<file path="config.mk">
export PLATFORM = asap7
export DESIGN_NAME = calc_sequencer
export DESIGN_NICKNAME = d
export VERILOG_FILES = /design/src/rtl/calc_seq_pkg.sv /design/src/rtl/calc_seq_ramp_gen.sv /design/src/rtl/calc_sequencer.sv
export SDC_FILE = /design/constraint.sdc
export NUM_CORES = 1
export LEC_CHECK = 0
export BUFFER_PORTS_ARGS = -buffer_cell BUFx3_ASAP7_75t_R
export CAP_MARGIN = 40
export CORE_MARGIN = 1
export CORE_UTILIZATION = 35
export CORNER = TC
export DETAILED_ROUTE_END_ITERATION = 16
export HOLD_SLACK_MARGIN = 6.0
export PLACE_DENSITY_LB_ADDON = 0.25
export SLEW_MARGIN = 20
export SYNTH_ARGS = -nofsm -noshare
export SYNTH_HDL_FRONTEND = slang
export SYNTH_SLANG_ARGS = --single-unit
</file>
<file path="constraint.sdc">
# times in ps, capacitances in fF
create_clock -name clock -period 1370 [get_ports clock]
set_clock_uncertainty 20 [all_clocks]
set_input_delay 137 -clock clock [delete_from_list [all_inputs] [get_ports clock]]
set_output_delay 137 -clock clock [all_outputs]
set_load 0.5 [all_outputs]
</file>
<file path="src/rtl/calc_seq_pkg.sv">
// Shared types and constants for the calc load-and-run sequencer.
package calc_seq_pkg;

  typedef enum logic [2:0] {
    IDLE,
    SETTLE,
    RAMP,
    CONST,
    TRIG,
    WAIT,
    DONE,
    ERR
  } seq_state_e;

  localparam int unsigned WORD_BYTES = 4;
  localparam int unsigned WORD_SHIFT = $clog2(WORD_BYTES);

endpackage

</file>
<file path="src/rtl/calc_seq_ramp_gen.sv">
// Ramp value generator: captures base/step on load, then steps a running
// accumulator (modulo 2^DATA_W) and a word index on each advance.
module calc_seq_ramp_gen
  import calc_seq_pkg::*;
#(
  parameter int unsigned DATA_W = 32,
  parameter int unsigned LEN_W  = 16
) (
  input  logic              clock,
  input  logic              reset,
  input  logic              i_load,
  input  logic              i_advance,
  input  logic [DATA_W-1:0] i_base,
  input  logic [DATA_W-1:0] i_step,
  output logic [DATA_W-1:0] o_value,
  output logic [LEN_W-1:0]  o_index
);

  logic [DATA_W-1:0] r_step;
  logic [DATA_W-1:0] r_value;
  logic [LEN_W-1:0]  r_index;

  // Capture base/step on load; accumulate one step per advance.
  always_ff @(posedge clock or posedge reset) begin
    if (reset) begin
      r_step  <= '0;
      r_value <= '0;
      r_index <= '0;
    end else if (i_load) begin
      r_step  <= i_step;
      r_value <= i_base;
      r_index <= '0;
    end else if (i_advance) begin
      r_value <= r_value + r_step;
      r_index <= r_index + LEN_W'(1);
    end
  end

  assign o_value = r_value;
  assign o_index = r_index;

endmodule

</file>
<file path="src/rtl/calc_sequencer.sv">
// Load-and-run controller for calc: after a settle delay it writes a linear
// ramp followed by NUM_CONST constants, pulses trigger, then waits for done
// with an optional timeout. All outputs are registered.
module calc_sequencer
  import calc_seq_pkg::*;
#(
  parameter int unsigned DATA_W        = 32,
  parameter int unsigned ADDR_W        = 32,
  parameter int unsigned LEN_W         = 16,
  parameter int unsigned NUM_CONST     = 3,
  parameter int unsigned SETTLE_CYCLES = 16,
  parameter int unsigned TMO_W         = 24
) (
  input  logic                        clock,
  input  logic                        reset,
  input  logic                        start,
  input  logic [LEN_W-1:0]            ramp_len,
  input  logic [DATA_W-1:0]           ramp_base,
  input  logic [DATA_W-1:0]           ramp_step,
  input  logic [NUM_CONST*DATA_W-1:0] const_vals,
  input  logic [TMO_W-1:0]            timeout_cycles,
  output logic                        write,
  output logic [ADDR_W-1:0]           address,
  output logic [DATA_W-1:0]           din,
  output logic                        trigger,
  input  logic                        done,
  output logic                        busy,
  output logic                        finished,
  output logic                        timeout_err,
  output logic [LEN_W:0]              words_written
);

  localparam int unsigned SC_W   = (SETTLE_CYCLES < 1) ? 1 : $clog2(SETTLE_CYCLES + 1);
  localparam int unsigned CIDX_W = (NUM_CONST < 2) ? 1 : $clog2(NUM_CONST);
  localparam int unsigned WW_W   = LEN_W + 1;

  seq_state_e r_state, w_state_nxt;

  // Captured configuration
  logic [LEN_W-1:0]  r_len;
  logic [TMO_W-1:0]  r_tmo;
  logic [DATA_W-1:0] r_const [NUM_CONST];

  // Counters
  logic [SC_W-1:0]   r_settle, w_settle_nxt;
  logic [TMO_W-1:0]  r_tmo_cnt, w_tmo_nxt;
  logic [CIDX_W-1:0] r_cidx, w_cidx_nxt;

  // Registered outputs
  logic              r_write, w_write_nxt;
  logic [ADDR_W-1:0] r_address, w_addr_nxt;
  logic [DATA_W-1:0] r_din, w_din_nxt;
  logic              r_trigger, w_trig_nxt;
  logic              r_busy, w_busy_nxt;
  logic              r_finished, w_fin_nxt;
  logic              r_err, w_err_nxt;
  logic [WW_W-1:0]   r_ww, w_ww_nxt;

  // Ramp generator handshake and emit selection
  logic              w_load, w_adv;
  logic [DATA_W-1:0] w_val;
  logic [LEN_W-1:0]  w_idx;
  logic              w_emit_ramp, w_emit_const;
  logic [CIDX_W-1:0] w_emit_j;

  calc_seq_ramp_gen #(
    .DATA_W (DATA_W),
    .LEN_W  (LEN_W)
  ) u_ramp (
    .clock     (clock),
    .reset     (reset),
    .i_load    (w_load),
    .i_advance (w_adv),
    .i_base    (ramp_base),
    .i_step    (ramp_step),
    .o_value   (w_val),
    .o_index   (w_idx)
  );

  // State register.
  always_ff @(posedge clock or posedge reset) begin
    if (reset) r_state <= IDLE;
    else       r_state <= w_state_nxt;
  end

  // Next state and next registered outputs. The state decides which word to
  // emit; the emit logic below is shared so ramp and constant writes stay
  // back-to-back across the RAMP->CONST boundary.
  always_comb begin
    w_state_nxt  = r_state;
    w_settle_nxt = r_settle;
    w_tmo_nxt    = r_tmo_cnt;
    w_cidx_nxt   = r_cidx;
    w_write_nxt  = 1'b0;
    w_addr_nxt   = '0;
    w_din_nxt    = '0;
    w_trig_nxt   = 1'b0;
    w_busy_nxt   = r_busy;
    w_fin_nxt    = 1'b0;
    w_err_nxt    = r_err;
    w_ww_nxt     = r_ww;
    w_load       = 1'b0;
    w_adv        = 1'b0;
    w_emit_ramp  = 1'b0;
    w_emit_const = 1'b0;
    w_emit_j     = '0;

    case (r_state)
      IDLE: begin
        if (start) begin
          w_load       = 1'b1;
          w_state_nxt  = SETTLE;
          w_busy_nxt   = 1'b1;
          w_err_nxt    = 1'b0;
          w_ww_nxt     = '0;
          w_settle_nxt = '0;
        end
      end
      SETTLE: begin
        if (r_settle == SC_W'(SETTLE_CYCLES)) begin
          if (r_len == '0) w_emit_const = 1'b1;
          else             w_emit_ramp  = 1'b1;
        end else begin
          w_settle_nxt = r_settle + SC_W'(1);
        end
      end
      RAMP: begin
        if (w_idx == r_len) w_emit_const = 1'b1;
        else                w_emit_ramp  = 1'b1;
      end
      CONST: begin
        if (r_cidx == CIDX_W'(NUM_CONST - 1)) begin
          w_state_nxt = TRIG;
          w_trig_nxt  = 1'b1;
        end else begin
          w_emit_const = 1'b1;
          w_emit_j     = r_cidx + CIDX_W'(1);
        end
      end
      TRIG: begin
        w_state_nxt = WAIT;
        w_tmo_nxt   = '0;
      end
      WAIT: begin
        if (done) begin
          w_state_nxt = DONE;
          w_fin_nxt   = 1'b1;
        end else if (r_tmo != '0 && r_tmo_cnt == r_tmo) begin
          w_state_nxt = ERR;
          w_err_nxt   = 1'b1;
        end else begin
          w_tmo_nxt = r_tmo_cnt + TMO_W'(1);
        end
      end
      DONE, ERR: begin
        w_state_nxt = IDLE;
        w_busy_nxt  = 1'b0;
      end
      default: w_state_nxt = IDLE;
    endcase

    if (w_emit_ramp) begin
      w_state_nxt = RAMP;
      w_write_nxt = 1'b1;
      w_addr_nxt  = ADDR_W'(w_idx) << WORD_SHIFT;
      w_din_nxt   = w_val;
      w_adv       = 1'b1;
      w_ww_nxt    = r_ww + WW_W'(1);
    end
    if (w_emit_const) begin
      w_state_nxt = CONST;
      w_write_nxt = 1'b1;
      w_addr_nxt  = (ADDR_W'(r_len) + ADDR_W'(w_emit_j)) << WORD_SHIFT;
      w_din_nxt   = r_const[w_emit_j];
      w_cidx_nxt  = w_emit_j;
      w_ww_nxt    = r_ww + WW_W'(1);
    end
  end

  // Config capture, counters and output registers.
  always_ff @(posedge clock or posedge reset) begin
    if (reset) begin
      r_len      <= '0;
      r_tmo      <= '0;
      for (int unsigned j = 0; j < NUM_CONST; j++) r_const[j] <= '0;
      r_settle   <= '0;
      r_tmo_cnt  <= '0;
      r_cidx     <= '0;
      r_write    <= 1'b0;
      r_address  <= '0;
      r_din      <= '0;
      r_trigger  <= 1'b0;
      r_busy     <= 1'b0;
      r_finished <= 1'b0;
      r_err      <= 1'b0;
      r_ww       <= '0;
    end else begin
      if (w_load) begin
        r_len <= ramp_len;
        r_tmo <= timeout_cycles;
        for (int unsigned j = 0; j < NUM_CONST; j++)
          r_const[j] <= const_vals[j*DATA_W +: DATA_W];
      end
      r_settle   <= w_settle_nxt;
      r_tmo_cnt  <= w_tmo_nxt;
      r_cidx     <= w_cidx_nxt;
      r_write    <= w_write_nxt;
      r_address  <= w_addr_nxt;
      r_din      <= w_din_nxt;
      r_trigger  <= w_trig_nxt;
      r_busy     <= w_busy_nxt;
      r_finished <= w_fin_nxt;
      r_err      <= w_err_nxt;
      r_ww       <= w_ww_nxt;
    end
  end

  assign write         = r_write;
  assign address       = r_address;
  assign din           = r_din;
  assign trigger       = r_trigger;
  assign busy          = r_busy;
  assign finished      = r_finished;
  assign timeout_err   = r_err;
  assign words_written = r_ww;

endmodule

</file>
# [Word-level counts from Yosys, hierarchy flattened]
# Cells that the tools add are included.
[totals] regBits=336 latch_bits=0 ramBits=0 mem_bits_ro=0 in_bits=204 out_inout_bits=86 elab_cells=120 memories=0
[op_classes] addsub=7 n_mul=0 n_div=0 magnitude_cmp=1 eq_ne=19 shifts=0 n_mux=53 bitwise_logic=1 n_reduce_logical=19
[op_table] cell="32-bit two-way mux" count=7
[op_table] cell="17-bit two-way mux" count=4
[op_table] cell="32-bit binary-select mux with 2-bit select" count=1
[op_table] cell="24-bit two-way mux" count=2
[op_table] cell="24-bit case mux with 2 select lines" count=1
[op_table] cell="32-bit adder" count=1
[op_table] cell="16-bit two-way mux" count=2
[op_table] cell="24-bit by 1-bit adder with 24-bit output (second input constant)" count=1
[op_table] cell="24-bit equality test" count=1
[op_table] cell="24-bit nonzero test" count=1
[op_table] cell="1-bit two-way mux" count=19
[op_table] cell="18-bit two-way mux" count=1
[op_table] cell="3-bit two-way mux" count=6
[op_table] cell="16-bit by 2-bit adder with 17-bit output" count=1
[op_table] cell="17-bit by 1-bit adder with 17-bit output (second input constant)" count=1
[op_table] cell="16-bit by 1-bit adder with 16-bit output (second input constant)" count=1
[op_table] cell="16-bit equality test" count=1
[op_table] cell="16-bit zero test" count=1
[op_table] cell="3-bit case mux with 5 select lines" count=1
[op_table] cell="3-bit equality test (second input constant)" count=4
[op_table] cell="5-bit two-way mux" count=2
[op_table] cell="2-bit inequality test (second input constant)" count=5
[op_table] cell="5-bit case mux with 2 select lines" count=1
[op_table] cell="2-bit nonzero test" count=5
[op_table] cell="other kinds (21)" count=30

# [Longest topological paths before layout]
# Gate-level depths: netlist (run 1).
[depth] ltp_word=8 mapped_depth=15 ltp_nobuf=12

# [Cells and area by module]
# From an unflattened synthesis (run 1), not the netlist that was laid out.
[unflattened] cells_unflattened=1918 hier_area_um2=276.320
[by_module_without_submodules] mod="calc_sequencer" n_inst=1 cells_per_inst=1221 area_per_inst_um2=182.964 seq_area_each_um2=91.358
[by_module_without_submodules] mod="calc_seq_ramp_gen" n_inst=1 cells_per_inst=697 area_per_inst_um2=93.356 seq_area_each_um2=30.326

# [Worst setup path after synthesis (run 1)]
# No wires, ideal clock.
[synth_path] path_type="flip-flop to flip-flop" startpoint="register r_state[1]" endpoint="register r_address[17], in the netlist address[17]" setup_ps=26.8 t_arrival_ps=579.1 required_time_ps=1323.2 slack_ps=744.2 path_stages_with_launch=16 path_buffers=3 synth_period_minus_slack_ps=625.8 path_cell_list="DFFASRHQNx1 BUFx2 NOR2x1 AND3x1 BUFx2 BUFx2 AND3x1 FAx1 OR4x1 OR2x2 OR3x1 OR3x1 OR4x1 OR3x1 XNOR2x1 OAI22x1"
[synth_via] elab_chain_len=4 elab_cells_between_ends=9 cone_classes="add/sub: 1; eq/ne: 3; mux: 5"
[synth_rtl] item="from (decl)" line_no="calc_sequencer.sv:37" source="seq_state_e r_state, w_state_nxt;"
[synth_rtl] item="from (signal assigned)" line_no="calc_sequencer.sv:83" source="else r_state <= w_state_nxt;"
[synth_rtl] item="3-bit by 2-bit equality test with 1-bit output or 3-bit by 1-bit equality test with 1-bit output (tied branches)" line_no="calc_sequencer.sv:108" source="case (r_state)"
[synth_rtl] item="2-bit two-way mux or 1-bit case mux with 2 select lines (tied branches)" line_no="calc_sequencer.sv:108"
[synth_rtl] item="16-bit by 2-bit adder with 17-bit output or 18-bit two-way mux (tied branches)" line_no="calc_sequencer.sv:173, calc_sequencer.sv:162"
[synth_rtl] item="32-bit two-way mux (*)" line_no="calc_sequencer.sv:170" source="if (w_emit_const) begin"
[synth_rtl] item="net w_addr_nxt[17]" line_no="calc_sequencer.sv:51" source="logic [ADDR_W-1:0] r_address, w_addr_nxt;"
[synth_rtl] item="to (signal assigned)" line_no="calc_sequencer.sv:208" source="r_address <= w_addr_nxt;"
[synth_rtl] item="to (decl)" line_no="calc_sequencer.sv:51"
# Mark *: on every way through the listed nets, which the timed path passes. The rest lies on a longest branch.
# A chain may end at the register's enable or synchronous reset.

# [Final worst setup path (run 1)]
[layout_path] startpoint="register r_cidx[0]" endpoint="register r_address[17], in the netlist address[17]"
[layout_via] elab_chain_len=5 elab_cells_between_ends=8 cone_classes="add/sub: 2; eq/ne: 1; mux: 5"
[layout_rtl] item="from (decl)" line_no="calc_sequencer.sv:47" source="logic [CIDX_W-1:0] r_cidx, w_cidx_nxt;"
[layout_rtl] item="from (signal assigned)" line_no="calc_sequencer.sv:206" source="r_cidx <= w_cidx_nxt;"
[layout_rtl] item="2-bit by 1-bit adder with 2-bit output or 2-bit equality test (tied branches)" line_no="calc_sequencer.sv:137, calc_sequencer.sv:132"
[layout_rtl] item="2-bit two-way mux (*)" line_no="calc_sequencer.sv:132" source="if (r_cidx == CIDX_W'(NUM_CONST - 1)) begin"
[layout_rtl] item="2-bit two-way mux (*)" line_no="calc_sequencer.sv:108"
[layout_rtl] item="net w_emit_j[1]" line_no="calc_sequencer.sv:64" source="logic [CIDX_W-1:0] w_emit_j;"
[layout_rtl] item="16-bit by 2-bit adder with 17-bit output (*)" line_no="calc_sequencer.sv:173" source="w_addr_nxt = (ADDR_W'(r_len) + ADDR_W'(w_emit_j)) << WORD_SHIFT;"
[layout_rtl] item="32-bit two-way mux (*)" line_no="calc_sequencer.sv:170"
[layout_rtl] item="net w_addr_nxt[17]" line_no="calc_sequencer.sv:51"
# Marked as above.

==> results of run 1 <==
## flip-flops by register name (all words and copies together) (netlist names), 2 cells and up
register	flops
r_const	96
words_written	17
r_settle	5
r_cidx	2
din	32
r_state	3
address	17
u_ramp.o_index	16
u_ramp.r_step	32
r_tmo	24
r_len	16
r_tmo_cnt	24
u_ramp.o_value	32
## path summary, 6_finish.rpt
path                                   from            endpoint
setup / recovery                  r_cidx[0]         address[17]
setup reg to reg                  r_cidx[0]         address[17]
min in group asynchronous             reset         r_const[61]
max in group asynchronous             reset  u_ramp.o_value[13]
hold / removal             words_written[7]    words_written[7]
hold reg to reg            words_written[7]    words_written[7]
## per-layer routing
layer | GRT usage | vias to the layer above | wire, microns
M6 | 0 | 0 | 0
M5 | 0.0189 | 0 | 240
M1 | - | 7140 | -
M4 | 0.0273 | 198 | 630
M2 | 0.224 | 11347 | 2860
M7 | 0 | - | 0
M3 | 0.181 | 1083 | 3350
## cells in the final DEF (no fill, tap or decap), types with 9 or more instances in the layout
| master | instances |
|---|---|
| AND2x2 | 101 |
| AND3x1 | 46 |
| AND4x1 | 32 |
| AND5x1 | 10 |
| AO21x1 | 121 |
| AO32x1 | 25 |
| AOI21x1 | 19 |
| BUFx16f | 22 |
| BUFx3 | 287 |
| DFFASRHQNx1 | 321 |
| INVx1 | 157 |
| MAJx2 | 21 |
| NAND2x1 | 235 |
| NOR2x1 | 31 |
| OA211x2 | 29 |
| OA21x2 | 217 |
| OAI21x1 | 49 |
| OAI22x1 | 20 |
| OR2x2 | 34 |
| OR3x1 | 83 |
| OR4x1 | 22 |
| OR5x1 | 9 |
| TIEHIx1 | 321 |
| TIELOx1 | 15 |
| XNOR2x2 | 76 |
| XOR2x2 | 54 |
## layout make-up
type | instances | area (sq um)
inverter | 159 | 7.01
tap | 258 | 7.52
timing repair buffer | 297 | 28.4
sequential | 321 | 122
multi-input combinational | 1289 | 137
tie | 336 | 14.7
fill | 3927 | 455
clock buffer | 26 | 6.95
clock inverter | 6 | 0.846
## metrics by stage
step,util,hold slack [ps]
6_report,0.416,39.6
3_5_place_dp,0.402,40.4
5_1_grt,0.416,35.1
4_1_cts,0.412,35.1
2_1_floorplan,-,37.7
3_3_place_gp,0.402,39.3
## report_power, final
part | switching, mW | internal [mW]
logic | 0.377 | 0.445
registers | 0.129 | 0.406
clock network | 0.103 | 0.109
total | 0.610 | 0.960
## kinds of logic after synthesis
family,Yosys count
buffers and inverters,302
adders and majority gates,23
DFF,321
xor gates and xnor gates,131
AOI/OAI and AO/OA,522
other,2
and+or+nand+nor,613
==> results.ini, run 1 <==
[worst_setup_path]
cp.arrival_ps=757
reg2reg_slack_ps=655
cp_num_buf_inv=1
cp_top_family=simple AND/OR/NAND/NOR gates
critPathKind=reg2reg
path_cells=INVx2, AND2x2, FAx1, OR4x1, OR2x2, OR3x1, OR3x1, OR4x1, OR3x1, XNOR2x1, OAI22x1
critPathMaxFanout=44
crit_path_top_delay_cell=DFFASRHQNx1
worst-path-stages=11
critPathLaunchType=flip-flop
cp-end-kind=flip-flop
crit_required_ps=1412
rr_worst_depth=11
path_common_cell=OR3x1
cp_slowest_stage_delay_ps=131

[power]
peakVddDrop_mv=1.53
powerDensity_nw_per_um2=4840
power_mw=1.57
power_leakage_nw=238

[drt]
vias=19768
avgViaCountPerCell=7.34
wire_per_inst_microns=2.63
route.detailed.drc=0
routed_wl_microns=7080
ant_nets=0
dr.pass1.iters=4
drtIter0Drc=499

[job]
maxCapViolations=0

[clock_tree]
ctsHoldBuffers=0
clk_latency_ps=95
cts_tree=done
clk_path_buf_depth=3
htree_levels=1
cts_setup_buffers=0
clk_pin_slew_worst_paths_ps=16
cts_resized=0
cts_root_buffer=BUFx8
cts_buffers=20
clkSinkCount=321

[yosys]
synth_compound_area_frac=0.207
netlist_top_cells_area=DFFASRHQNx1 44%, OA21x2 8.0%, NAND2x1 7.4%
yosys_warnings=1
synth-xor-area-share=0.0761
ys_seq_area_frac=0.440
synthesis.area_sq_um=276
ys_top_cells_by_count=321 x DFFASRHQNx1, 235 x NAND2x1, 217 x OA21x2
syn-instance-count=1914
synth_top_area_cell=DFFASRHQNx1
yosysTopAreaCellShare=0.440
synth_most_common_cell=DFFASRHQNx1
synth-simple-area-share=0.201
synth_adder_area_share=0.0114
synth_cell_type_count=46
ys.flop_type=DFFASRHQNx1
syn_area_per_cell_sq_um=0.144
ys_seq_elements=321
synth_comb_area_leader=compound AO/OA/AOI/OAI gates
synthArstFlopShare=1.00

[die]
rows=103
die_area_sq_um=906
fp.coreArea_sq_um=779
start_util=0.355
io_pins=290
die_w_microns=30.1
dieHeight_microns=30.1

[hold_path]
min_path_cells=1
holdCritPathClass=reg2reg

[finish]
nNetsFinal=2630
synthToLayoutAreaGrowth_pct=17.3
fin_cells=2692
stdcell_area_sq_um=324
drive_gt1_frac=0.366
antenna_cells=0

[timing]
finalSetupViolCount=0
setup_tns_ps=0
slew_viol_final=0
worst_slew_pin_slew_ps=238
fin_crit_ps=715
maxSlewHeadroom=0.257
fmax_mhz=1400
min_period_over_period=0.522
rsz0062_at_grt=false
hold_violations=0
setup_ws_ps=655

[run_status]
outcome=completed

[grt]
gr-usage-all-layers=0.0920
grt_first_pass_wirelength_microns=10500
grt_max_degree=176
grt_pass1_vias=17697
grt-ovfl-total=0

[placed_design]
globalplace.congestion=0.583
dp_hpwl_microns=5210
dp_slack_ps=656
io_buffers=274
placed_cells_incl_taps=2653
place_area_sq_um=314

Power figures use the tool's default switching activity.
==> run 2, diff against run 1 <==
Settings changed: ABC_AREA set to 1.
Clock period 1370 ps to 690 ps, I/O delays scaled along.
==> results.ini, run 2 <==
[placed_design]
placed_cells_incl_taps=2963  ; +12%
io_buffers=274  ; unchanged
globalplace.congestion=0.582  ; -0.19%
dp_hpwl_microns=5690  ; +9.2%

[yosys]
synth-xor-area-share=0.0731  ; -0.00299
ys.flop_type=DFFASRHQNx1
syn_area_per_cell_sq_um=0.135  ; -6.7%
synthesis.area_sq_um=294  ; +6.5%
yosys_warnings=1  ; unchanged
yosysTopAreaCellShare=0.414  ; -0.0268
synth-simple-area-share=0.212  ; +0.0109
netlist_top_cells_area=DFFASRHQNx1 41%, NOR2x1 9.3%, AO21x1 7.4%
synth_compound_area_frac=0.225  ; +0.0179
synth_cell_type_count=37  ; -20%
synthArstFlopShare=1.00  ; unchanged
ys_top_cells_by_count=321 x DFFASRHQNx1, 314 x NOR2x1, 296 x INVx1
ys_seq_area_frac=0.414  ; -0.0268
synth_top_area_cell=DFFASRHQNx1
ys_seq_elements=321  ; unchanged
syn-instance-count=2185  ; +14%
synth_comb_area_leader=compound AO/OA/AOI/OAI gates
synth_most_common_cell=DFFASRHQNx1
synth_adder_area_share=0.00139  ; -0.0101

[die]
fp.coreArea_sq_um=836  ; +7.3%
rows=107  ; +3.9%
dieHeight_microns=31.0  ; +3.0%
start_util=0.352  ; -0.00267
die_w_microns=31.0  ; +3.0%
io_pins=290  ; unchanged
die_area_sq_um=961  ; +6.0%

[drt]
dr.pass1.iters=4  ; unchanged
avgViaCountPerCell=6.48  ; -12%
ant_nets=0  ; unchanged
wl_m3_microns=3810  ; +14%
wl_m2_microns=3090  ; +8.2%
drtIter0Drc=418  ; -16%
vias=23055  ; +17%
wire_per_inst_microns=2.18  ; -17%
route.detailed.drc=0  ; unchanged
route.m4.wl_microns=616  ; -2.2%
routed_wl_microns=7750  ; +9.5%

[timing]
maxSlewHeadroom=-0.0856  ; -0.343
finalSetupViolCount=0  ; unchanged
fmax_mhz=1880  ; +34%
slew_viol_final=37  ; +37
worst_slew_pin_slew_ps=347  ; +110 ps
setup_tns_ps=0  ; unchanged
min_period_over_period=0.770  ; +0.249
hold_violations=0  ; unchanged
fin_crit_ps=532  ; -183 ps
rsz0062_at_grt=false

[finish]
layout_common_cells=557 x BUFx2, 321 x DFFASRHQNx1, 321 x TIEHIx1, 314 x NOR2x1, 294 x INVx1
drive_gt1_frac=0.336  ; -0.0293
nNetsFinal=3481  ; +32%
fin_cells=3556  ; +32%
largest_reg_flops=96  ; unchanged
fill_cells=4289  ; +9.2%
synthToLayoutAreaGrowth_pct=31.0
largest_register=r_const
final_common_cell=BUFx2
antenna_cells=0  ; unchanged

[grt]
grt_first_pass_wirelength_microns=11800  ; +13%
grt_pass1_vias=21953  ; +24%
grt-ovfl-total=0  ; unchanged
grt_max_degree=157  ; -11%
gr-usage-all-layers=0.0960  ; +0.00405

[clock_tree]
htree_levels=1  ; unchanged
clkSinkCount=321  ; unchanged
clk_pin_slew_worst_paths_ps=16  ; about the same
cts_resized=0  ; unchanged
cts_tree=done
cts_root_buffer=BUFx8
clk_latency_ps=96  ; about the same
cts_buffers=21  ; +5.0%
clk_path_buf_depth=3  ; unchanged

[run_status]
outcome=finished with violations
violations=slew limit

[job]
maxCapViolations=0  ; unchanged

[power]
power_uw=967  ; -38%
peakVddDrop_mv=1.61  ; +5.6%
powerDensity_nw_per_um2=2510  ; -48%
power_leakage_nw=362  ; +52%

[worst_setup_path]
cp.arrival_ps=578  ; -178 ps
cp-end-kind=flip-flop
critPathLaunchType=flip-flop
critPathKind=reg2reg
critPathMaxFanout=7  ; -84%
crit_required_ps=737  ; -675 ps

[hold_path]
holdCritPathClass=in2reg

[run 2: cell types whose count changed after synthesis, moves of 28 or more]
cell	previous run	this run
NOR2x1	31	314
OA21x2	217	33
INVx1	159	296
AO21x1	121	248
OAI21x1	49	174
AOI21x1	19	99
AND2x2	101	37
OR3x1	83	39
NAND2x1	235	194
AO22x1	2	39
OA211x2	29	0
BUFx2	136	108
OR2x2	34	6
[run 2: critical path, cell delays in order, from the launching register on]
cell and delay [ps]:
DFFASRHQNx1 79, INVx2 21, AND3x1 41, NAND2x1 32, NOR2x1 19, AND2x2 25
FAx1 32, NOR2x1 27, AND3x1 27, NAND2x1 25, NOR2x1 23, NAND2x1 30
NOR2x1 23, NAND2x1 25, XNOR2x2 40, OAI22x1 12
[run 2: cell families (layout without fill, tap and decap cells)]
| kind of cell | count (synthesis) | in the layout |
|---|---|---|
| buffers and inverters | 418 | 1187 |
| and+or+nand+nor | 687 | 687 |
| adders and majority gates | 2 | 2 |
| DFF | 321 | 321 |
| AOI/OAI and AO/OA | 621 | 621 |
| other | 2 | 336 |
| xor gates and xnor gates | 134 | 134 |
[run 2: layout make-up]
type	count	area, sq um	area share
Inverter	301	13.4	0.0347
Tap cell	268	7.81	0.0203
Sequential cell	321	122	0.316
Clock buffer	32	7.80	0.0202
Tie cell	336	14.7	0.0381
Multi-Input combinational cell	1444	150	0.390
Clock inverter	4	0.656	0.00170
Timing Repair Buffer	850	68.9	0.179
[run 2: worst paths after layout]
check | from | endpoint | slack [ps] | cells after the start
worst max register to register | r_state[1] | address[12] | 158 | 15
min in group asynchronous | reset | r_const[32] | 14 | 5
worst max-delay path | r_state[1] | address[12] | 158 | 15
worst min register to register | words_written[6] | words_written[6] | 37 | 1
worst min-delay path | const_vals[26] | r_const[90] | 11 | 4
max in group asynchronous | reset | r_const[54] | 389 | 6
[run 2: where the power goes]
part           switching, mW  internal [mW]
combinational         0.0426         0.0520
sequential                 0          0.430
clock                  0.205          0.237
total                  0.247          0.719
[run 2: metal layers]
layer	GRT usage	vias up	part of all wire
M1	-	8833	-
M2	0.229	12887	0.40
M3	0.200	1126	0.49
M4	0.0211	209	0.079
M5	0.0171	0	0.030
M6	0	0	0
M7	0	-	0
[run 2: through the flow]
| stage | worst slack [ps] | area, sq um | utilization | hold slack, ps |
|---|---|---|---|---|
| finish | 158 | 385 | 0.461 | 10.7 |
| global route | 141 | 385 | 0.461 | 6.58 |
| CTS | 159 | 383 | 0.458 | 6.05 |
| detailed placement | 171 | 335 | 0.400 | 37.2 |
| global placement | 179 | 334 | 0.399 | 36.1 |
| floorplan | 161 | 309 | - | 34.0 |
[run 2: what timing repair did]
action                                 CTS  global route
hold buffers                           550             2
endpoints found under the hold margin  311             3
setup buffers                            0             0
==> run 3, diff against run 2 <==
Settings changed: ABC_AREA 1 to 0.
Clock period 690 ps to 470 ps, I/O delays scaled along.
==> results.ini, run 3 (synthesized netlist as in run 1, its figures left out) <==
[grt]
grt_pass1_vias=20984  ; -4.4%
gr-usage-all-layers=0.0980  ; +0.00200
grt_first_pass_wirelength_microns=11400  ; -3.9%
grt_max_degree=111  ; -29%
grt-ovfl-total=0  ; unchanged

[worst_setup_path]
cp-end-kind=flip-flop
critPathLaunchType=flip-flop
crit_required_ps=521  ; -216 ps
critPathMaxFanout=3  ; -4
critPathKind=reg2reg
rr_worst_depth=12  ; -3
cp.arrival_ps=520  ; -59 ps

[job]
maxCapViolations=0  ; unchanged

[die]
start_util=0.355  ; +0.00267
die_area_sq_um=906  ; -5.7%
dieHeight_microns=30.1  ; -2.9%
rows=103  ; -3.7%
die_w_microns=30.1  ; -2.9%
fp.coreArea_sq_um=779  ; -6.8%
io_pins=290  ; unchanged

[finish]
layout_common_cells=731 x BUFx2, 332 x BUFx3, 321 x DFFASRHQNx1, 321 x TIEHIx1, 234 x NAND2x1
antenna_cells=0  ; unchanged
synthToLayoutAreaGrowth_pct=38.1
fill_cells=3921  ; -8.6%
largest_register=r_const
nNetsFinal=3407  ; -2.1%
drive_gt1_frac=0.521  ; +0.185
largest_reg_flops=96  ; unchanged
utilization=0.490  ; +0.0287
final_common_cell=BUFx2
fin_cells=3472  ; -2.4%

[timing]
fmax_mhz=2130  ; +13%
min_period_over_period=0.997  ; +0.227
finalSetupViolCount=0  ; unchanged
worst_slew_pin_slew_ps=214  ; -134 ps
maxSlewHeadroom=0.333  ; +0.418
slew_viol_final=0  ; -100%
rsz0062_at_grt=true
hold_violations=0  ; unchanged
fin_crit_ps=469  ; -62.9 ps

[power]
peakVddDrop_mv=4.51  ; +180%
powerDensity_nw_per_um2=13100  ; +420%
power_leakage_nw=298  ; -18%
power_mw=5.00  ; +420%

[placed_design]
dp_hpwl_microns=5330  ; -6.3%
io_buffers=274  ; unchanged
placed_cells_incl_taps=2704  ; -8.7%
globalplace.congestion=0.560  ; -3.7%

[clock_tree]
clk_latency_ps=96  ; about the same
cts_buffers=20  ; -4.8%
cts_root_buffer=BUFx8
htree_levels=1  ; unchanged
cts_tree=done
clkSinkCount=321  ; unchanged
clk_path_buf_depth=3  ; unchanged
clk_pin_slew_worst_paths_ps=20  ; +4 ps

[drt]
drtIter0Drc=649  ; +55%
routed_wl_microns=7700  ; -0.67%
ant_nets=0  ; unchanged
vias=23337  ; +1.2%
avgViaCountPerCell=6.72  ; +3.7%
dr.pass1.iters=4  ; unchanged
wire_per_inst_microns=2.22  ; +1.7%
route.detailed.drc=0  ; unchanged

[run_status]
outcome=completed

[hold_path]
holdCritPathClass=in2reg
min_path_cells=5  ; +1

-- run 3: critical path, stage by stage (launching register included) --
cell	delay, ps
DFFASRHQNx1	72
NOR2x2	18
AND3x4	29
AND3x4	29
FAx1	26
OR4x1	44
OR2x2	27
OR3x1	31
OR3x1	33
OR4x1	38
OR3x1	38
XNOR2x1	26
OAI22x1	16
-- run 3: layout make-up --
class / instances / area (sq um) / area share
multi-input cells: 1289 / 137 / 0.360
flip-flops and latches: 321 / 122 / 0.319
repair buffers: 1074 / 85.1 / 0.223
tie cells: 336 / 14.7 / 0.0385
well taps: 258 / 7.52 / 0.0197
clock buffers: 27 / 7.33 / 0.0192
inverters: 159 / 7.13 / 0.0187
clock inverters: 8 / 0.816 / 0.00214
-- run 3: timing repair --
item                       CTS  global route
hold buffers               549           181
setup buffers                0             2
resized for setup            0             2
setup endpoints to repair    0             4
hold endpoints to repair   348           166
-- run 3: metal layers --
layer | GRT usage | up-vias | wire length, microns | part of all wire
M1 | - | 8698 | - | -
M2 | 0.237 | 13105 | 3000 | 0.39
M3 | 0.199 | 1342 | 3760 | 0.49
M4 | 0.0231 | 192 | 724 | 0.094
M5 | 0.0190 | 0 | 220 | 0.029
M6 | 0 | 0 | 0 | 0
M7 | 0 | - | 0 | 0
-- run 3: stage by stage --
step	area, sq um	TNS, ps	hold WS [ps]	worst slack (ps)
2_1_floorplan	292	-362	31.5	-93.2
3_3_place_gp	320	0	39.2	5.70
3_5_place_dp	320	0	40.8	4.24
4_1_cts	368	0	-29.2	2.97
5_1_grt	382	-25.9	6.09	-13.7
6_report	382	0	6.79	1.38
-- run 3: power by group --
| group | internal [mW] | switching (mW) | leakage, nW | total, mW |
|---|---|---|---|---|
| Clock | 0.337 | 0.315 | 12.4 | 0.652 |
| Combinational | 1.57 | 1.25 | 230 | 2.82 |
| Sequential | 1.18 | 0.338 | 55.8 | 1.52 |
| Total | 3.09 | 1.90 | 298 | 5.00 |
-- run 3: path summary, 6_finish.rpt --
check / slack (ps) / from / end
worst min-delay path: 7 / ramp_base[12] / u_ramp.o_value[12]
worst max register to register: 1 / r_state[1] / address[17]
max in group asynchronous: 238 / reset / u_ramp.r_step[11]
worst min register to register: 40 / words_written[7] / words_written[7]
worst max-delay path: 1 / r_state[1] / address[17]
min in group asynchronous: 26 / reset / r_const[64]
